### config.mk
export PLATFORM = ihp-sg13g2
export DESIGN_NAME = perf_window_ctrl_flat
export DESIGN_NICKNAME = d
export VERILOG_FILES = /design/src/rtl/perf_pkg.sv /design/src/rtl/perf_window_ctrl_if.sv /design/src/rtl/perf_hist_fifo.sv /design/src/rtl/perf_window_ctrl.sv /design/src/flat_wrapper.sv
export SDC_FILE = /design/constraint.sdc
export NUM_CORES = 1
export LEC_CHECK = 0
export BUFFER_PORTS_ARGS = -buffer_cell sg13g2_buf_2
export CORE_MARGIN = 35
export CORE_UTILIZATION = 45
export DETAILED_ROUTE_END_ITERATION = 8
export PLACE_DENSITY = 0.76
export SLEW_MARGIN = 20
export SYNTH_ARGS = -nofsm -noshare
export SYNTH_HDL_FRONTEND = slang
export SYNTH_HIERARCHICAL = 1
export SYNTH_SLANG_ARGS = --single-unit
### constraint.sdc
create_clock -name clk -period 2.05 [get_ports clk]
set_clock_uncertainty 0.05 [all_clocks]
set_input_delay 0 -clock clk [delete_from_list [all_inputs] [get_ports clk]]
set_output_delay 0 -clock clk [all_outputs]
set_load 0.05 [all_outputs]
### src/rtl/perf_pkg.sv
// Shared types for the perf measurement-window scheduler: FSM states and the
// history sample format captured at the end of each window.
package perf_pkg;

  localparam int PERF_COUNTER_WIDTH = 32;

  typedef enum logic [2:0] {
    ST_IDLE,
    ST_START,
    ST_RUN,
    ST_STOP,
    ST_WAIT_DONE,
    ST_CAPTURE
  } perf_win_state_e;

  typedef struct packed {
    logic [PERF_COUNTER_WIDTH-1:0] total;
    logic [PERF_COUNTER_WIDTH-1:0] active;
    logic [PERF_COUNTER_WIDTH-1:0] idle;
    logic [7:0]                    win_idx;
  } perf_sample_t;

endpackage

### src/rtl/perf_window_ctrl_if.sv
// Host read port of the sample history: valid/ready handshake plus head sample.
interface perf_window_ctrl_if
  import perf_pkg::*;
#(
  parameter int COUNTER_WIDTH = PERF_COUNTER_WIDTH
);
  logic                     valid;
  logic                     ready;
  logic [COUNTER_WIDTH-1:0] total;
  logic [COUNTER_WIDTH-1:0] active;
  logic [COUNTER_WIDTH-1:0] idle;
  logic [7:0]               win_idx;

  modport master (output valid, total, active, idle, win_idx, input ready);
  modport slave  (input valid, total, active, idle, win_idx, output ready);
endinterface

### src/rtl/perf_hist_fifo.sv
// Sample history FIFO; a push into a full FIFO is dropped and flagged unless a
// pop in the same cycle frees the slot.
module perf_hist_fifo
  import perf_pkg::*;
#(
  parameter int DEPTH = 4
) (
  input  logic         clk,
  input  logic         rst_n,
  input  logic         push,
  input  perf_sample_t push_data,
  input  logic         pop,
  output perf_sample_t head,
  output logic         empty,
  output logic         drop
);
  localparam int AW = $clog2(DEPTH);

  perf_sample_t   mem [DEPTH];
  logic [AW-1:0]  wr_ptr;
  logic [AW-1:0]  rd_ptr;
  logic [AW:0]    count;
  logic           full;
  logic           pop_ok;
  logic           push_ok;

  assign empty   = (count == '0);
  assign full    = (count == (AW+1)'(DEPTH));
  assign pop_ok  = pop && !empty;
  assign push_ok = push && (!full || pop_ok);
  assign drop    = push && full && !pop_ok;
  assign head    = mem[rd_ptr];

  // When full, wr_ptr == rd_ptr: a simultaneous push/pop rewrites the slot
  // being retired, which then becomes the tail.
  always_ff @(posedge clk or negedge rst_n) begin
    if (!rst_n) begin
      for (int i = 0; i < DEPTH; i++) mem[i] <= '0;
      wr_ptr <= '0;
      rd_ptr <= '0;
      count  <= '0;
    end else begin
      if (push_ok) begin
        mem[wr_ptr] <= push_data;
        wr_ptr      <= wr_ptr + AW'(1);
      end
      if (pop_ok) rd_ptr <= rd_ptr + AW'(1);
      case ({push_ok, pop_ok})
        2'b10:   count <= count + (AW+1)'(1);
        2'b01:   count <= count - (AW+1)'(1);
        default: count <= count;
      endcase
    end
  end

endmodule

### src/rtl/perf_window_ctrl.sv
// Runs back-to-back fixed-length perf measurement windows and logs each
// window's counts into a history FIFO drained by the host.
//
//   state        | meaning
//   -------------+------------------------------------------------------
//   ST_IDLE      | waiting for cfg_start
//   ST_START     | perf_start_pulse, window counter loaded with len-1
//   ST_RUN       | counting the window down
//   ST_STOP      | perf_done_pulse, timeout counter loaded
//   ST_WAIT_DONE | waiting for perf_measurement_done (or timeout)
//   ST_CAPTURE   | push sample, bump win_count, next window or IDLE
module perf_window_ctrl
  import perf_pkg::*;
#(
  parameter int COUNTER_WIDTH = PERF_COUNTER_WIDTH,
  parameter int WIN_WIDTH     = 16,
  parameter int HIST_DEPTH    = 4,
  parameter int DONE_TIMEOUT  = 256
) (
  input  logic                     clk,
  input  logic                     rst_n,
  input  logic                     cfg_start,
  input  logic                     cfg_abort,
  input  logic [WIN_WIDTH-1:0]     cfg_win_len,
  input  logic [7:0]               cfg_num_win,
  output logic                     perf_start_pulse,
  output logic                     perf_done_pulse,
  input  logic                     perf_measurement_done,
  input  logic [COUNTER_WIDTH-1:0] perf_total,
  input  logic [COUNTER_WIDTH-1:0] perf_active,
  input  logic [COUNTER_WIDTH-1:0] perf_idle,
  perf_window_ctrl_if.master       rd,
  output logic                     busy,
  output logic [7:0]               win_count,
  output logic                     overflow_err,
  output logic                     timeout_err
);
  localparam int TMO_WIDTH = $clog2(DONE_TIMEOUT + 1);

  perf_win_state_e      state;
  perf_win_state_e      state_nxt;
  logic [WIN_WIDTH-1:0] len_q;
  logic [WIN_WIDTH-1:0] win_cnt;
  logic [7:0]           num_q;
  logic [TMO_WIDTH-1:0] tmo_cnt;
  logic [7:0]           win_count_inc;
  logic                 abort_pending;
  logic                 abort_now;
  logic                 start_accept;
  logic                 push;
  logic                 pop;
  logic                 drop;
  logic                 fifo_empty;
  logic                 tmo_fire;
  perf_sample_t         sample;
  perf_sample_t         head;

  assign abort_now     = abort_pending | cfg_abort;
  assign start_accept  = (state == ST_IDLE) && cfg_start;
  assign win_count_inc = win_count + 8'd1;

  always_comb begin
    state_nxt = state;
    push      = 1'b0;
    tmo_fire  = 1'b0;
    case (state)
      ST_IDLE:      if (cfg_start) state_nxt = ST_START;
      ST_START:     state_nxt = (abort_now || len_q == WIN_WIDTH'(1)) ? ST_STOP : ST_RUN;
      ST_RUN:       if (abort_now || win_cnt == WIN_WIDTH'(1)) state_nxt = ST_STOP;
      ST_STOP:      state_nxt = ST_WAIT_DONE;
      ST_WAIT_DONE: begin
        if (perf_measurement_done) begin
          state_nxt = ST_CAPTURE;
        end else if (tmo_cnt == TMO_WIDTH'(1)) begin
          tmo_fire  = 1'b1;
          state_nxt = ST_IDLE;
        end
      end
      ST_CAPTURE: begin
        push = 1'b1;
        if (abort_now || (num_q != 8'd0 && win_count_inc == num_q)) state_nxt = ST_IDLE;
        else                                                        state_nxt = ST_START;
      end
      default:      state_nxt = ST_IDLE;
    endcase
  end

  always_ff @(posedge clk or negedge rst_n) begin
    if (!rst_n) begin
      state         <= ST_IDLE;
      len_q         <= '0;
      num_q         <= '0;
      win_cnt       <= '0;
      tmo_cnt       <= '0;
      win_count     <= '0;
      abort_pending <= 1'b0;
      overflow_err  <= 1'b0;
      timeout_err   <= 1'b0;
    end else begin
      state <= state_nxt;
      if (start_accept) begin
        len_q        <= (cfg_win_len == '0) ? WIN_WIDTH'(1) : cfg_win_len;
        num_q        <= cfg_num_win;
        win_count    <= '0;
        overflow_err <= 1'b0;
        timeout_err  <= 1'b0;
      end else begin
        if (tmo_fire) timeout_err  <= 1'b1;
        if (drop)     overflow_err <= 1'b1;
        if (state == ST_CAPTURE) win_count <= win_count_inc;
      end
      case (state)
        ST_START:     win_cnt <= len_q - WIN_WIDTH'(1);
        ST_RUN:       win_cnt <= win_cnt - WIN_WIDTH'(1);
        ST_STOP:      tmo_cnt <= TMO_WIDTH'(DONE_TIMEOUT - 1);
        ST_WAIT_DONE: tmo_cnt <= tmo_cnt - TMO_WIDTH'(1);
        default:      ;
      endcase
      if (state_nxt == ST_IDLE)                  abort_pending <= 1'b0;
      else if (cfg_abort && state != ST_IDLE)    abort_pending <= 1'b1;
    end
  end

  assign perf_start_pulse = (state == ST_START);
  assign perf_done_pulse  = (state == ST_STOP);
  assign busy             = (state != ST_IDLE);

  assign sample = '{total: perf_total, active: perf_active, idle: perf_idle, win_idx: win_count};
  assign pop    = rd.valid && rd.ready;

  perf_hist_fifo #(.DEPTH(HIST_DEPTH)) u_hist (
    .clk       (clk),
    .rst_n     (rst_n),
    .push      (push),
    .push_data (sample),
    .pop       (pop),
    .head      (head),
    .empty     (fifo_empty),
    .drop      (drop)
  );

  assign rd.valid   = !fifo_empty;
  assign rd.total   = head.total;
  assign rd.active  = head.active;
  assign rd.idle    = head.idle;
  assign rd.win_idx = head.win_idx;

endmodule

### src/flat_wrapper.sv
// flat-port wrapper written by rule: the top's interface ports become plain ports
module perf_window_ctrl_flat import perf_pkg::*;
#(
  parameter int COUNTER_WIDTH = PERF_COUNTER_WIDTH,
  parameter int WIN_WIDTH     = 16,
  parameter int HIST_DEPTH    = 4,
  parameter int DONE_TIMEOUT  = 256
)
  (clk, rst_n, cfg_start, cfg_abort, cfg_win_len, cfg_num_win, perf_start_pulse, perf_done_pulse, perf_measurement_done, perf_total, perf_active, perf_idle, busy, win_count, overflow_err, timeout_err, rd_valid, rd_total, rd_active, rd_idle, rd_win_idx, rd_ready);
  perf_window_ctrl_if #(.COUNTER_WIDTH(COUNTER_WIDTH)) rd_i ();
  input  logic clk;
  input  logic rst_n;
  input  logic cfg_start;
  input  logic cfg_abort;
  input  logic [WIN_WIDTH-1:0] cfg_win_len;
  input  logic [7:0] cfg_num_win;
  output logic perf_start_pulse;
  output logic perf_done_pulse;
  input  logic perf_measurement_done;
  input  logic [COUNTER_WIDTH-1:0] perf_total;
  input  logic [COUNTER_WIDTH-1:0] perf_active;
  input  logic [COUNTER_WIDTH-1:0] perf_idle;
  output logic busy;
  output logic [7:0] win_count;
  output logic overflow_err;
  output logic timeout_err;
  output wire logic [$bits(rd_i.valid)-1:0] rd_valid;
  output wire logic [$bits(rd_i.total)-1:0] rd_total;
  output wire logic [$bits(rd_i.active)-1:0] rd_active;
  output wire logic [$bits(rd_i.idle)-1:0] rd_idle;
  output wire logic [$bits(rd_i.win_idx)-1:0] rd_win_idx;
  input wire logic [$bits(rd_i.ready)-1:0] rd_ready;
  assign rd_valid = rd_i.valid;
  assign rd_total = rd_i.total;
  assign rd_active = rd_i.active;
  assign rd_idle = rd_i.idle;
  assign rd_win_idx = rd_i.win_idx;
  assign rd_i.ready = rd_ready;
  perf_window_ctrl #(.COUNTER_WIDTH(COUNTER_WIDTH), .WIN_WIDTH(WIN_WIDTH), .HIST_DEPTH(HIST_DEPTH), .DONE_TIMEOUT(DONE_TIMEOUT)) u_core (.clk(clk), .rst_n(rst_n), .cfg_start(cfg_start), .cfg_abort(cfg_abort), .cfg_win_len(cfg_win_len), .cfg_num_win(cfg_num_win), .perf_start_pulse(perf_start_pulse), .perf_done_pulse(perf_done_pulse), .perf_measurement_done(perf_measurement_done), .perf_total(perf_total), .perf_active(perf_active), .perf_idle(perf_idle), .rd(rd_i), .busy(busy), .win_count(win_count), .overflow_err(overflow_err), .timeout_err(timeout_err));
endmodule
# ---- Word-level counts from Yosys, hierarchy flattened
# Index checks and enable logic that the tools add are counted.
dict set report totals {
  ff_bits 486
  latchBits 0
  ram_bits 0
  rom_bits 0
  elab_cells 112
  memories 0
}
dict set report op_classes {
  addsub 8
  multipliers 0
  n_div 0
  n_lt_le_gt_ge 3
  n_eq_ne 12
  n_shift 0
  mux 29
  bitwise 3
  n_reduce_logical 29
}
# op count
set ops {}
lappend ops {{416-bit bitwise mux} 1}
lappend ops {{104-bit 2-to-1 mux} 3}
lappend ops {{104-bit binary-select mux with 2-bit select} 1}
lappend ops {{104-bit demux with 2-bit select} 1}
lappend ops {{16-bit by 1-bit equality test with 1-bit output (second input constant)} 2}
lappend ops {{16-bit one-hot mux with 2 select lines} 1}
lappend ops {{16-bit by 1-bit subtractor with 16-bit output (second input constant)} 2}
lappend ops {{3-bit one-hot mux with 6 select lines} 1}
lappend ops {{9-bit one-hot mux with 2 select lines} 1}
lappend ops {{16-bit logical NOT} 1}
lappend ops {{16-bit 2-to-1 mux} 1}
lappend ops {{8-bit 2-to-1 mux} 2}
lappend ops {{2-bit nonzero test} 7}
lappend ops {{1-bit 2-to-1 mux} 12}
lappend ops {{3-bit 2-to-1 mux} 4}
lappend ops {{3-bit equality test (second input constant)} 3}
lappend ops {{9-bit by 1-bit equality test with 1-bit output (second input constant)} 1}
lappend ops {{1-bit logical AND} 9}
lappend ops {{3-bit logical NOT} 3}
lappend ops {{9-bit by 1-bit subtractor with 9-bit output (second input constant)} 1}
lappend ops {{8-bit by 1-bit adder with 8-bit output (second input constant)} 1}
lappend ops {{8-bit equality test} 1}
lappend ops {{8-bit nonzero test} 1}
lappend ops {{3-bit by 2-bit equality test with 1-bit output (second input constant)} 2}
lappend ops {{other kinds (14)} 22}

# ---- Depth between registers and ports, before layout
# Gate-level depths: netlist of the first run.
dict set report depth {
  ltp_word 8
  ltp_mapped 11
  ltp_nobuf 8
}

# ---- By module
# The synthesis of the first run kept the hierarchy.
# mod n_inst cells_each area_each_um2 seq_area_each_um2
set modules_own_cells {}
lappend modules_own_cells {perf_hist_fifo 1 1061 34299.4 20722.3}
lappend modules_own_cells {perf_window_ctrl 1 360 6232.2 3086.3}

# ---- Worst setup path before layout of the first run
# No wires, ideal clock.
dict set report synth_path {
  path_kind {reg-to-reg}
  start {reg u_core.win_count[1]}
  end {reg u_core.state[0]}
  setup_ps 125
  t_arrival_ps 1369
  t_required_ps 1875
  path_slack_ps 506
  stages_incl_launch_ff 10
  cell_sequence {dfrbpq_1 buf_8 and4_1 buf_8 and3_1 buf_8 xnor2_1 nand3b_1 a221oi_1 o21ai_1}
}
dict set report synth_between {
  elab_chain_cells 6
}
# item line
set synth_lines {}
lappend synth_lines {{start, declared} perf_window_ctrl.sv:34} ;# output logic [7:0] win_count,
lappend synth_lines {{start signal, assigned} perf_window_ctrl.sv:110} ;# if (state == ST_CAPTURE) win_count <= win_count_inc;
lappend synth_lines {{8-bit by 1-bit adder with 8-bit output} perf_window_ctrl.sv:60} ;# assign win_count_inc = win_count + 8'd1;
lappend synth_lines {{8-bit equality test} perf_window_ctrl.sv:81} ;# if (abort_now || (num_q != 8'd0 && win_count_inc == num_q)) state_nxt = ST_IDLE;
lappend synth_lines {{1-bit logical AND} perf_window_ctrl.sv:81}
lappend synth_lines {{1-bit logical OR} perf_window_ctrl.sv:81}
lappend synth_lines {{1-bit 2-to-1 mux} perf_window_ctrl.sv:81}
lappend synth_lines {{3-bit one-hot mux with 6 select lines} perf_window_ctrl.sv:66} ;# case (state)
lappend synth_lines {{via u_core.state_nxt[0]} perf_window_ctrl.sv:41} ;# perf_win_state_e state_nxt;
lappend synth_lines {{end signal, assigned} perf_window_ctrl.sv:100} ;# state <= state_nxt;
lappend synth_lines {{end, declared} perf_window_ctrl.sv:40} ;# perf_win_state_e state;
# The timed path passes the listed nets, and every way through them passes these cells.
# A chain may end at the register's enable or synchronous reset.

# ---- Final worst setup path of the first run
# Ends and elaborated chain as after synthesis.

==> metrics.csv, run 1 <==
stage,metric,value,unit
global_route,vias in the first global route,15380,
finish,FF/Latch Area,23810,µm²
route,DRT iter0 DRCs,636,
critical_path,RR Startpoint,u_core/win_count[1],
critical_path,"delay-heaviest family, CP",simple AND/OR/NAND/NOR gates,
floorplan,# Taps,0,
finish,Final #Nets,2142,
sta,Max Slew Vio Count,0,
pwr,Seq pwr share,48.3,%
yosys,Synth Warn #,5,
yosys,Synth Register Bits,486,
route,# DRC,0,
critical_path,crit path from,u_core/win_count[1],
placed_design,hpwl dp,59.03,mm
floorplan,die height,370.1,µm
yosys,Synth area leader,dfrbpq_1,
placed_design,placed cell area,42850,µm²
worst_hold_path,hold path start,rd_ready,
clocking,Root Buffer,buf_16,
placed_design,RePlAce Congestion,0.5377,
route,DR WL Metal3,35.24,mm
sta,RSZ-0062 raised after global routing,no,
route,wire length on Metal4,557,µm
critical_path,CP max-delay cell,dlygate4sd3_1,
pwr,P_sw,11.64,mW
critical_path,worst stage delay on the critical path,380,ps
critical_path,kind of end point of the critical path,register,
finish,final core utilization,54.99,%
yosys,Synth Cell Area,40530,µm²
route,Antenna Violating Nets Remaining,0,
floorplan,num ports,244,
critical_path,Worst setup SP type,register,
route,Total Wirelength,80.74,mm
global_route,total track usage,7.503,%
pwr,worst vdd ir,0.01107,V
pwr,clock power share,20.2,%
floorplan,CORE AREA,88450,µm²
critical_path,CP Buf/Inv Count,1,
finish,fillers,4216,
run_status,status,finished with violations,
floorplan,Die ar.,137000,µm²
sta,worst-margin pin slew,442.4,ps
sta,Period minus WS final,1880,ps
finish,synthesis-to-layout area growth,20.01,%
critical_path,worst-path maximum fanout,8,
clocking,H-tree levels,4,
sta,final setup violating endpoints,0,
finish,Finished Cell Area,48640,µm²
sta,worst hold slack,43.85,ps
critical_path,"Arr. time, crit path",2030,ps
pwr,Combinational Power Share,31.5,%
route,vias per std cell,6.868,
clocking,# resized after CTS,0,
yosys,Syn Area/Cell,28.52,µm²
yosys,Syn Inst Count,1421,
clocking,CTS sink count,486,
sta,Final Cycle Share,91.73,%
run_status,failing checks,max-fanout violations,
route,Metal2 WL,44.95,mm
route,wire per inst,40.01,µm
finish,footprint of the multi-input gates,14860,µm²
global_route,first-pass GRT wire length,119.6,mm
sta,relative slew slack,82.36,%
yosys,Unique masters post-synth,39,
placed_design,Port Buffers,243,
route,drt first pass iters,4,
pwr,Power Internal,30.92,mW
clocking,clk slew on worst S/H paths,30,ps
pwr,sw frac,27.36,%
sta,setup_tns,0,ps
critical_path,"Worst Path Class, Setup",register to register,
sta,achievable frequency,0.5318,GHz
clocking,latest clock arrival within the worst-skew pair,310,ps
finish,"commonest non-fill, non-tap cell in the layout",dfrbpq_1,
yosys,"Seq/Total Area, Yosys",58.74,%
clocking,cts bufs inserted,78,
clocking,CTS tree,built,
critical_path,FF-to-FF setup slack,170,ps
route,routed vias,13860,
global_route,pin count of the biggest net entering global routing,17,
finish,Ant. Diodes,0,
floorplan,Die X,370.1,µm
global_route,antenna violations before repair,0,
yosys,Most used DFF post-synth,dfrbpq_1,
sta,endpoints failing hold,0,
yosys,post-synth net total,1547,
flow_run,MaxCap Viol Count,0,
clocking,Max clock buf depth,3,
critical_path,crit-path cells,and4_1 > and3_1 > xnor2_1 > nand3b_1 > a221oi_1 > o21ai_1 > dlygate4sd3_1,
floorplan,effective utilization at floorplan,45.82,%
critical_path,CP required,2200,ps
global_route,gr ovfl total,0,
yosys,post-synth top area share,58.74,%
finish,most frequent cells in the layout,"dfrbpq_1, mux2_1, buf_2, buf_1, dlygate4sd3_1",
pwr,PD cells,875.0,nW/µm²
pwr,Leak,2940,nW
yosys,synth top area cells,"dfrbpq_1, mux2_1, mux4_1",
floorplan,row cnt,78,
worst_hold_path,worst min-delay path class,input pin to register,
finish,share of post-route cells with drive strength above 1,19.77,%
sta,max-fanout violation count,1,
[final timing paths]
path                                           end  cells after the start
setup / recovery                   u_core/state[0]                      7
hold / removal             u_core/u_hist/wr_ptr[1]                      5
setup reg to reg                   u_core/state[0]                      7
hold reg to reg                 u_core/win_cnt[15]                      1
max in group asynchronous   u_core/u_hist/mem[119]                      4
min in group asynchronous   u_core/u_hist/mem[354]                      2
[final cells by class]
type | count | area share (%)
Clock buffer | 81 | 7.553
Clock inverter | 1 | 0.01492
Inverter | 12 | 0.1343
Multi-Input combinational cell | 833 | 30.55
Sequential cell | 486 | 48.94
Timing Repair Buffer | 605 | 12.80
[what timing repair did]
| item | CTS | global route |
|---|---|---|
| endpoints found under the setup margin | 0 | 1 |
| hold buffers | 127 | 0 |
| setup buffers | 0 | 4 |
| hold endpoints to repair | 411 | 0 |
[kinds of logic after synthesis]
kind of cell | share of synthesized area [%]
flops | 58.74
mux | 29.58
buf+inv | 4.593
compound gates | 1.982
xor+xnor | 0.9669
simple gates | 4.136
[state kept, by name (all words and copies together), names as in the netlist, 2 cells and up]
name / cells
u_core/state: 3
u_core/u_hist/rd_ptr: 2
u_core/u_hist/mem: 416
u_core/len_q: 16
u_core/u_hist/wr_ptr: 2
u_core/num_q: 8
u_core/tmo_cnt: 9
u_core/win_count: 8
u_core/win_cnt: 16
u_core/u_hist/count: 3
[worst reg2reg max path: stages (launching register included)]
cell	delay, ps
dfrbpq_1	290
and4_1	290
and3_1	240
xnor2_1	130
nand3b_1	100
a221oi_1	190
o21ai_1	90
dlygate4sd3_1	380
[stage by stage]
| stage | power [mW] | std cells | worst slack (ps) |
|---|---|---|---|
| after CTS | 42.71 | 2014 | 33.73 |
| after detailed placement | 33.84 | 1805 | 135.5 |
| after floorplan | 29.92 | 1421 | 506.0 |
| after global routing | 44.14 | 2018 | 27.61 |
| after global placement | 33.54 | 1805 | 179.7 |
| final | 42.56 | 2018 | 169.6 |
[Yosys cell counts (all sizes together) (12+ instances only)]
cell type and instances:
a21oi 19, and2 13, buf 90, dfrbpq 486, inv 12, mux2 442, mux4 104, nand2 30
nand2b 13, nand3 18, nor2 31, nor2b 17, nor3 19, nor4 14, o21ai 41, xnor2 15
xor2 12
[power by group through the flow]
| stage | clock, mW | combinational, mW | sequential [mW] |
|---|---|---|---|
| 2_1_floorplan | 0 | 9.97 | 19.9 |
| 3_3_place_gp | 0 | 13.1 | 20.4 |
| 3_5_place_dp | 0 | 13.3 | 20.6 |
| 4_1_cts | 8.65 | 13.5 | 20.5 |
| 5_1_grt | 9.02 | 14.2 | 20.9 |
| 6_report | 8.58 | 13.4 | 20.6 |
[layer usage]
metal / track usage, % / share of wire, % / vias up
Metal5: 0 / 0 / -
Metal3: 11.84 / 44 / 140
Metal4: 0 / 0.69 / 0
Metal2: 18.83 / 56 / 6751
Metal1: - / - / 6968
Note: power is estimated with default switching activity, not from simulation.
==> run 2: changes to the inputs <==
--- a/config.mk
+++ b/config.mk
@@ -5,11 +5,14 @@
 export SDC_FILE = /design/constraint.sdc
 export NUM_CORES = 1
 export LEC_CHECK = 0
+export ABC_AREA = 1
 export BUFFER_PORTS_ARGS = -buffer_cell sg13g2_buf_2
+export CORE_ASPECT_RATIO = 2
 export CORE_MARGIN = 35
 export CORE_UTILIZATION = 45
 export DETAILED_ROUTE_END_ITERATION = 8
-export PLACE_DENSITY = 0.76
+export PLACE_DENSITY = 0.75
+export SETUP_SLACK_MARGIN = 0.2
 export SLEW_MARGIN = 20
 export SYNTH_ARGS = -nofsm -noshare
 export SYNTH_HDL_FRONTEND = slang
==> run 2 against run 1 <==
Net effect:
- the run still ends with max-fanout violations unresolved
- sequential share of layout area shrank 1.5 points
- first-iteration DRC count is 130% higher
- wire length grew 21%
- core utilization fell by 0.36 points
- non-clock buffer count grew 147
- global-route usage increased by 1.3 points
==> metrics.csv, run 2 <==
stage,metric,value,unit,change
critical_path,"Worst Path Class, Setup",register to register,,
critical_path,FF-to-FF End,u_core/len_q[0],,
finish,Biggest register,u_core/u_hist/mem,,
critical_path,worst stage delay on the critical path,410,ps,+30 ps
clocking,clk slew on worst S/H paths,20,ps,about the same
global_route,vias in the first global route,20020,,+30%
route,DRT iter0 DRCs,1485,,+130%
yosys,synth top area cells,"dfrbpq_1, nand2_1, o21ai_1",,
sta,worst hold slack,149.3,ps,+105.5 ps
floorplan,num ports,244,,unchanged
global_route,gr ovfl total,0,,unchanged
finish,biggest regs,"u_core/u_hist/mem x416, u_core/len_q x16, u_core/win_cnt x16",,
yosys,Compound-Gate Fraction of Synth Area,18.00,%,+16 points
critical_path,"Arr. time, crit path",1930,ps,-100 ps
yosys,Synth area leader,dfrbpq_1,,
critical_path,critical path endpoint,u_core/len_q[0],,
finish,share of post-route cells with drive strength above 1,13.59,%,-6.2 points
sta,max-fanout violation count,1,,unchanged
clocking,Max clock buf depth,3,,unchanged
worst_hold_path,worst min-delay path class,input pin to asynchronous set/reset pin,,
yosys,largest family of logic cells by synthesized area,compound AO/OA/AOI/OAI gates,,
sta,final setup violating endpoints,0,,unchanged
sta,worst-margin pin slew,332.7,ps,-109.7 ps
critical_path,worst-path maximum fanout,8,,unchanged
placed_design,placed cell area,44220,µm²,+3.2%
critical_path,crit path from,u_core/state[1],,
run_status,failing checks,max-fanout violations,,
critical_path,CP required,2200,ps,about the same
clocking,Root Buffer,buf_16,,
finish,most frequent cells in the layout,"nand2_1, dfrbpq_1, o21ai_1, buf_2, buf_1",,
clocking,H-tree levels,4,,unchanged
critical_path,CP max-delay cell,dlygate4sd3_1,,
yosys,Synth Warn #,5,,unchanged
floorplan,die height,500.2,µm,+35%
global_route,antenna violations before repair,0,,unchanged
sta,Final Cycle Share,86.87,%,-4.9 points
sta,RSZ-0062 raised after global routing,yes,,
sta,Max Slew Vio Count,0,,unchanged
finish,"commonest non-fill, non-tap cell in the layout",nand2_1,,
yosys,post-synth net total,2627,,+70%
global_route,first-pass GRT wire length,146.6,mm,+23%
yosys,simple-gate portion of the synthesized area,15.43,%,+11 points
clocking,latest clock arrival within the worst-skew pair,320,ps,about the same
floorplan,# Taps,0,,unchanged
yosys,Synth top cells by count,"nand2_1, dfrbpq_1, o21ai_1, a21oi_1, inv_1",,
placed_design,Port Buffers,243,,unchanged
critical_path,Worst setup SP type,register,,
sta,achievable frequency,0.5615,GHz,+5.6%
sta,Period minus WS final,1781,ps,-99.53 ps
flow_run,MaxCap Viol Count,0,,unchanged
pwr,PD cells,789.1,nW/µm²,-9.8%
placed_design,RePlAce Congestion,0.5493,,+2.2%
yosys,Most used DFF post-synth,dfrbpq_1,,
critical_path,RR Startpoint,u_core/state[1],,
global_route,total track usage,8.756,%,+1.3 points
clocking,cts bufs inserted,78,,unchanged
finish,Final #Nets,3289,,+54%
finish,fillers,4843,,+15%
global_route,pin count of the biggest net entering global routing,17,,unchanged
yosys,Synth Register Bits,486,,unchanged
route,drt first pass iters,5,,+1
critical_path,crit-path cells,nor2_1 > nand2_1 > inv_1 > nand2_1 > buf_1 > buf_2 > nor2_1 > a22oi_1 > dlygate4sd3_1,,
yosys,XOR/XNOR Fraction of Synth Area,0.8016,%,-0.17 points
finish,final core utilization,54.63,%,-0.36 points
yosys,post-synth top area share,57.17,%,-1.6 points
critical_path,R2R depth,9,,+2
route,vias per std cell,6.639,,-3.3%
sta,setup_tns,0,ps,unchanged
yosys,mux contribution to synthesized area,0.3921,%,-29 points
route,routed vias,21010,,+52%
route,wire per inst,30.84,µm,-23%
floorplan,row cnt,113,,+45%
sta,endpoints failing hold,0,,unchanged
yosys,Syn Area/Cell,16.65,µm²,-42%
placed_design,hpwl dp,74.69,mm,+27%
run_status,status,finished with violations,,
clocking,CTS sink count,486,,unchanged
floorplan,Die X,285.1,µm,-23%
finish,synthesis-to-layout area growth,20.49,%,
pwr,Leak,2974,nW,+1.2%
finish,Ant. Diodes,0,,unchanged
route,# DRC,0,,unchanged
floorplan,Die ar.,142600,µm²,+4.1%
sta,relative slew slack,86.73,%,+4.4 points
yosys,Unique masters post-synth,30,,-23%
route,Antenna Violating Nets Remaining,0,,unchanged
pwr,worst vdd ir,0.01434,V,+30%
yosys,Syn Inst Count,2501,,+76%
finish,Largest register FFs,416,,unchanged
yosys,Synth Cell Area,41650,µm²,+2.8%
floorplan,effective utilization at floorplan,45.34,%,-0.48 points
clocking,CTS tree,built,,
yosys,most frequent cell after synthesis,nand2_1,,
route,Total Wirelength,97.62,mm,+21%
finish,Finished Cell Area,50180,µm²,+3.2%
floorplan,CORE AREA,91850,µm²,+3.8%
critical_path,kind of end point of the critical path,register,,
yosys,"Seq/Total Area, Yosys",57.17,%,-1.6 points
critical_path,FF-to-FF setup slack,270,ps,+100 ps
run 2: worst min-delay path by stage:
stage / from / to / cells past startpoint
finish: rst_n / u_core/u_hist/mem[297] / 2
global route: rst_n / u_core/u_hist/mem[297] / 2
CTS: rst_n / u_core/u_hist/mem[198] / 2
detailed placement: cfg_num_win[7] / u_core/num_q[7] / 3
global placement: cfg_num_win[3] / u_core/num_q[3] / 3
floorplan: rst_n / u_core/abort_pending / 0
run 2: cell type report:
type	count	area (µm²)	area share [%]
Sequential cell	486	23810	47.45
Multi-Input combinational cell	1683	14430	28.75
Clock inverter	1	7.258	0.01446
Clock buffer	81	3674	7.322
Inverter	162	890.9	1.775
Timing Repair Buffer	752	7372	14.69
run 2: per-layer routing:
metal   wire length (µm)  global-route usage [%]  vias to the layer above
Metal5                55                       0                        -
Metal4              6188                  0.4892                        9
Metal3             36940                   11.63                      879
Metal2             54440                   24.19                    10030
Metal1                 -                       -                    10100
run 2: cell families after synthesis:
kind of cell / count (synthesis)
xor+xnor: 23
buf+inv: 332
compound gates: 803
mux: 9
simple gates: 848
flops: 486
run 2: per-stage QoR:
step | instances | setup WS, ps | total power [mW]
2_1_floorplan | 2501 | 426.5 | 26.46
3_3_place_gp | 2950 | 333.9 | 30.28
3_5_place_dp | 2950 | 295.0 | 30.66
4_1_cts | 3164 | 184.6 | 39.57
5_1_grt | 3165 | 169.3 | 41.34
6_report | 3165 | 269.1 | 39.60
run 2: power breakdown:
group          internal, mW  switching (mW)
clock                  5.74            2.88
combinational          3.75            8.12
sequential             17.7            1.43
run 2: critical path: cells and delay by family (launching register included):
family,cells,cell delay (ps)
buf+inv,4,850
simple gates,4,470
flops,1,200
compound gates,1,100
run 2: repair_timing:
action,CTS,global route
hold buffers,132,0
endpoints found under the hold margin,415,0
gates cloned,0,0
endpoints found under the setup margin,46,187
setup buffers,0,1
resized for setup,3,51
pin swaps,0,1
==> run 3: changes to the inputs <==
--- a/config.mk
+++ b/config.mk
@@ -8,7 +8,7 @@
 export ABC_AREA = 1
 export BUFFER_PORTS_ARGS = -buffer_cell sg13g2_buf_2
 export CORE_ASPECT_RATIO = 2
-export CORE_MARGIN = 35
+export CORE_MARGIN = 20
 export CORE_UTILIZATION = 45
 export DETAILED_ROUTE_END_ITERATION = 8
 export PLACE_DENSITY = 0.75
==> run 3 against run 2 <==
Net effect:
- the run still ends with max-fanout violations unresolved
- combinational power is essentially flat
- core utilization grew 0.055 points
- register-to-register slack gained 50 ps
- cell area shrank 0.12%
- non-clock buffer count shrank 11
- critical path type unchanged
- sequential share of layout area grew 0.062 points
- critical path depth grew 5
- global-route usage grew 1.5 points
- worst hold slack lost 100 ps
- first-iteration DRC count grew 7.3%
- maximum frequency grew 2.7%
==> metrics.csv, run 3 (synthesized netlist as in run 2, its figures left out) <==
stage,metric,value,unit,change
sta,achievable frequency,0.5769,GHz,+2.7%
global_route,first-pass GRT wire length,144.4,mm,-1.5%
worst_hold_path,worst min-delay path class,input pin to asynchronous set/reset pin,,
route,routed vias,20980,,-0.15%
clocking,clk slew on worst S/H paths,20,ps,about the same
route,wire length on Metal4,6.674,mm,+7.9%
flow_run,MaxCap Viol Count,0,,unchanged
finish,share of post-route cells with drive strength above 1,13.44,%,-0.14 points
global_route,pin count of the biggest net entering global routing,17,,unchanged
finish,most frequent cells in the layout,"nand2_1, dfrbpq_1, o21ai_1, buf_2, buf_1",,
critical_path,Worst setup SP type,register,,
placed_design,Port Buffers,243,,unchanged
critical_path,"logic depth of the worst path, buffers included",14,,+5
sta,Max Slew Vio Count,0,,unchanged
global_route,gr ovfl total,0,,unchanged
critical_path,crit-path cells,nor2_2 > nand2_1 > inv_1 > nor2b_2 > nor2_1 > nand2_2 > nand2_2 > inv_4 > nand3_1 > buf_8 > buf_2 > buf_1 > nand2_1 > o21ai_1,,
pwr,worst vdd ir,0.01297,V,-9.5%
sta,relative slew slack,84.37,%,-2.4 points
clocking,H-tree levels,4,,unchanged
critical_path,CP max-delay cell,dfrbpq_1,,
placed_design,RePlAce Congestion,0.5560,,+1.2%
floorplan,# Taps,0,,unchanged
finish,Biggest register,u_core/u_hist/mem,,
floorplan,die height,470.2,µm,-6.0%
floorplan,effective utilization at floorplan,45.45,%,+0.10 points
route,Metal2 WL,53.93,mm,-0.95%
floorplan,row cnt,113,,unchanged
sta,setup_tns,0,ps,unchanged
global_route,total track usage,10.25,%,+1.5 points
route,DR WL Metal3,35.53,mm,-3.8%
critical_path,"Arr. time, crit path",1870,ps,-60 ps
finish,synthesis-to-layout area growth,20.34,%,
sta,final setup violating endpoints,0,,unchanged
sta,Final Cycle Share,84.56,%,-2.3 points
sta,max-fanout violation count,1,,unchanged
clocking,Root Buffer,buf_16,,
route,drt first pass iters,5,,unchanged
critical_path,kind of end point of the critical path,register,,
critical_path,worst-path maximum fanout,8,,unchanged
route,Total Wirelength,96.17,mm,-1.5%
critical_path,CP Buf/Inv Count,5,,+1
finish,Largest register FFs,416,,unchanged
critical_path,"delay-heaviest family, CP",simple AND/OR/NAND/NOR gates,,
sta,Period minus WS final,1733,ps,-47.52 ps
pwr,PD cells,787.2,nW/µm²,-0.25%
critical_path,CP required,2180,ps,-20 ps
floorplan,num ports,244,,unchanged
finish,final std cells w/o fill,3155,,-0.32%
floorplan,CORE AREA,91650,µm²,-0.22%
global_route,vias in the first global route,19800,,-1.1%
sta,endpoints failing hold,0,,unchanged
floorplan,Die X,255.1,µm,-11%
route,DRT iter0 DRCs,1593,,+7.3%
route,vias per std cell,6.650,,+0.17%
sta,RSZ-0062 raised after global routing,no,,
floorplan,Die ar.,120000,µm²,-16%
critical_path,"Worst Path Class, Setup",register to register,,
finish,Final #Nets,3278,,-0.33%
critical_path,worst stage delay on the critical path,210,ps,-200 ps
placed_design,hpwl dp,72.68,mm,-2.7%
clocking,latest clock arrival within the worst-skew pair,320,ps,about the same
clocking,Max clock buf depth,3,,unchanged
placed_design,placed insts,2942,,-0.27%
finish,"commonest non-fill, non-tap cell in the layout",nand2_1,,
sta,worst-margin pin slew,391.9,ps,+59.20 ps
critical_path,R2R depth,14,,+5
pwr,Leak,2969,nW,-0.17%
route,# DRC,0,,unchanged
finish,biggest regs,"u_core/u_hist/mem x416, u_core/len_q x16, u_core/win_cnt x16",,
run_status,status,finished with violations,,
global_route,antenna violations before repair,1,,+1
clocking,CTS tree,built,,
finish,fillers,4837,,-0.12%
route,Antenna Violating Nets Remaining,0,,unchanged
clocking,CTS sink count,486,,unchanged
route,wire per inst,30.48,µm,-1.2%
clocking,cts bufs inserted,78,,unchanged
run_status,failing checks,max-fanout violations,,
==> run 3: cell type report <==
class                      count  area [µm²]  share of cell area (%)
timing repair buffer         741        7303                   14.57
multi-input combinational   1683       14430                   28.78
inverter                     162       890.9                   1.777
clock inverter                 1       7.258                 0.01448
sequential                   486       23810                   47.51
antenna                        1       5.443                 0.01086
clock buffer                  81        3674                   7.331
==> run 3: path summary, 6_finish.rpt <==
check                                  startpoint                endpoint  slack (ps)
min reg2reg                u_core/u_hist/mem[391]  u_core/u_hist/mem[391]         240
max in group asynchronous                   rst_n  u_core/u_hist/mem[373]        1230
min in group clk                   cfg_num_win[3]         u_core/num_q[3]         180
min                                         rst_n  u_core/u_hist/mem[292]          50
max                        u_core/u_hist/count[0]  u_core/u_hist/mem[115]         320
max reg2reg                u_core/u_hist/count[0]  u_core/u_hist/mem[115]         320
==> run 3: what timing repair did <==
item,in CTS,in global routing
pin swaps,0,1
endpoints found under the hold margin,415,0
resized for setup,2,25
hold buffers,129,0
gates cloned,0,0
setup endpoints to repair,32,133
setup buffers,0,1
==> run 3: power by group <==
part           switching (mW)  internal, mW
sequential               1.41          17.7
combinational            8.06          3.64
clock                    2.92          5.74
==> run 3: through the flow <==
step	util, %	hold slack (ps)	setup WS (ps)	power [mW]	cell area (µm²)
after CTS	54.62	28.98	207.2	39.39	50060
final	54.69	49.00	316.6	39.46	50120
after floorplan	-	47.01	426.5	26.46	41650
after global placement	48.29	129.6	351.3	30.14	44260
after global routing	54.69	37.58	200.4	41.09	50120
after detailed placement	48.30	139.7	253.5	30.54	44270
==> run 3: per-layer routing <==
metal / GRT usage [%] / share of wire, %
Metal2: 29.09 / 56
Metal3: 13.02 / 37
Metal4: 0.6291 / 6.9
Metal5: 0 / 0.043
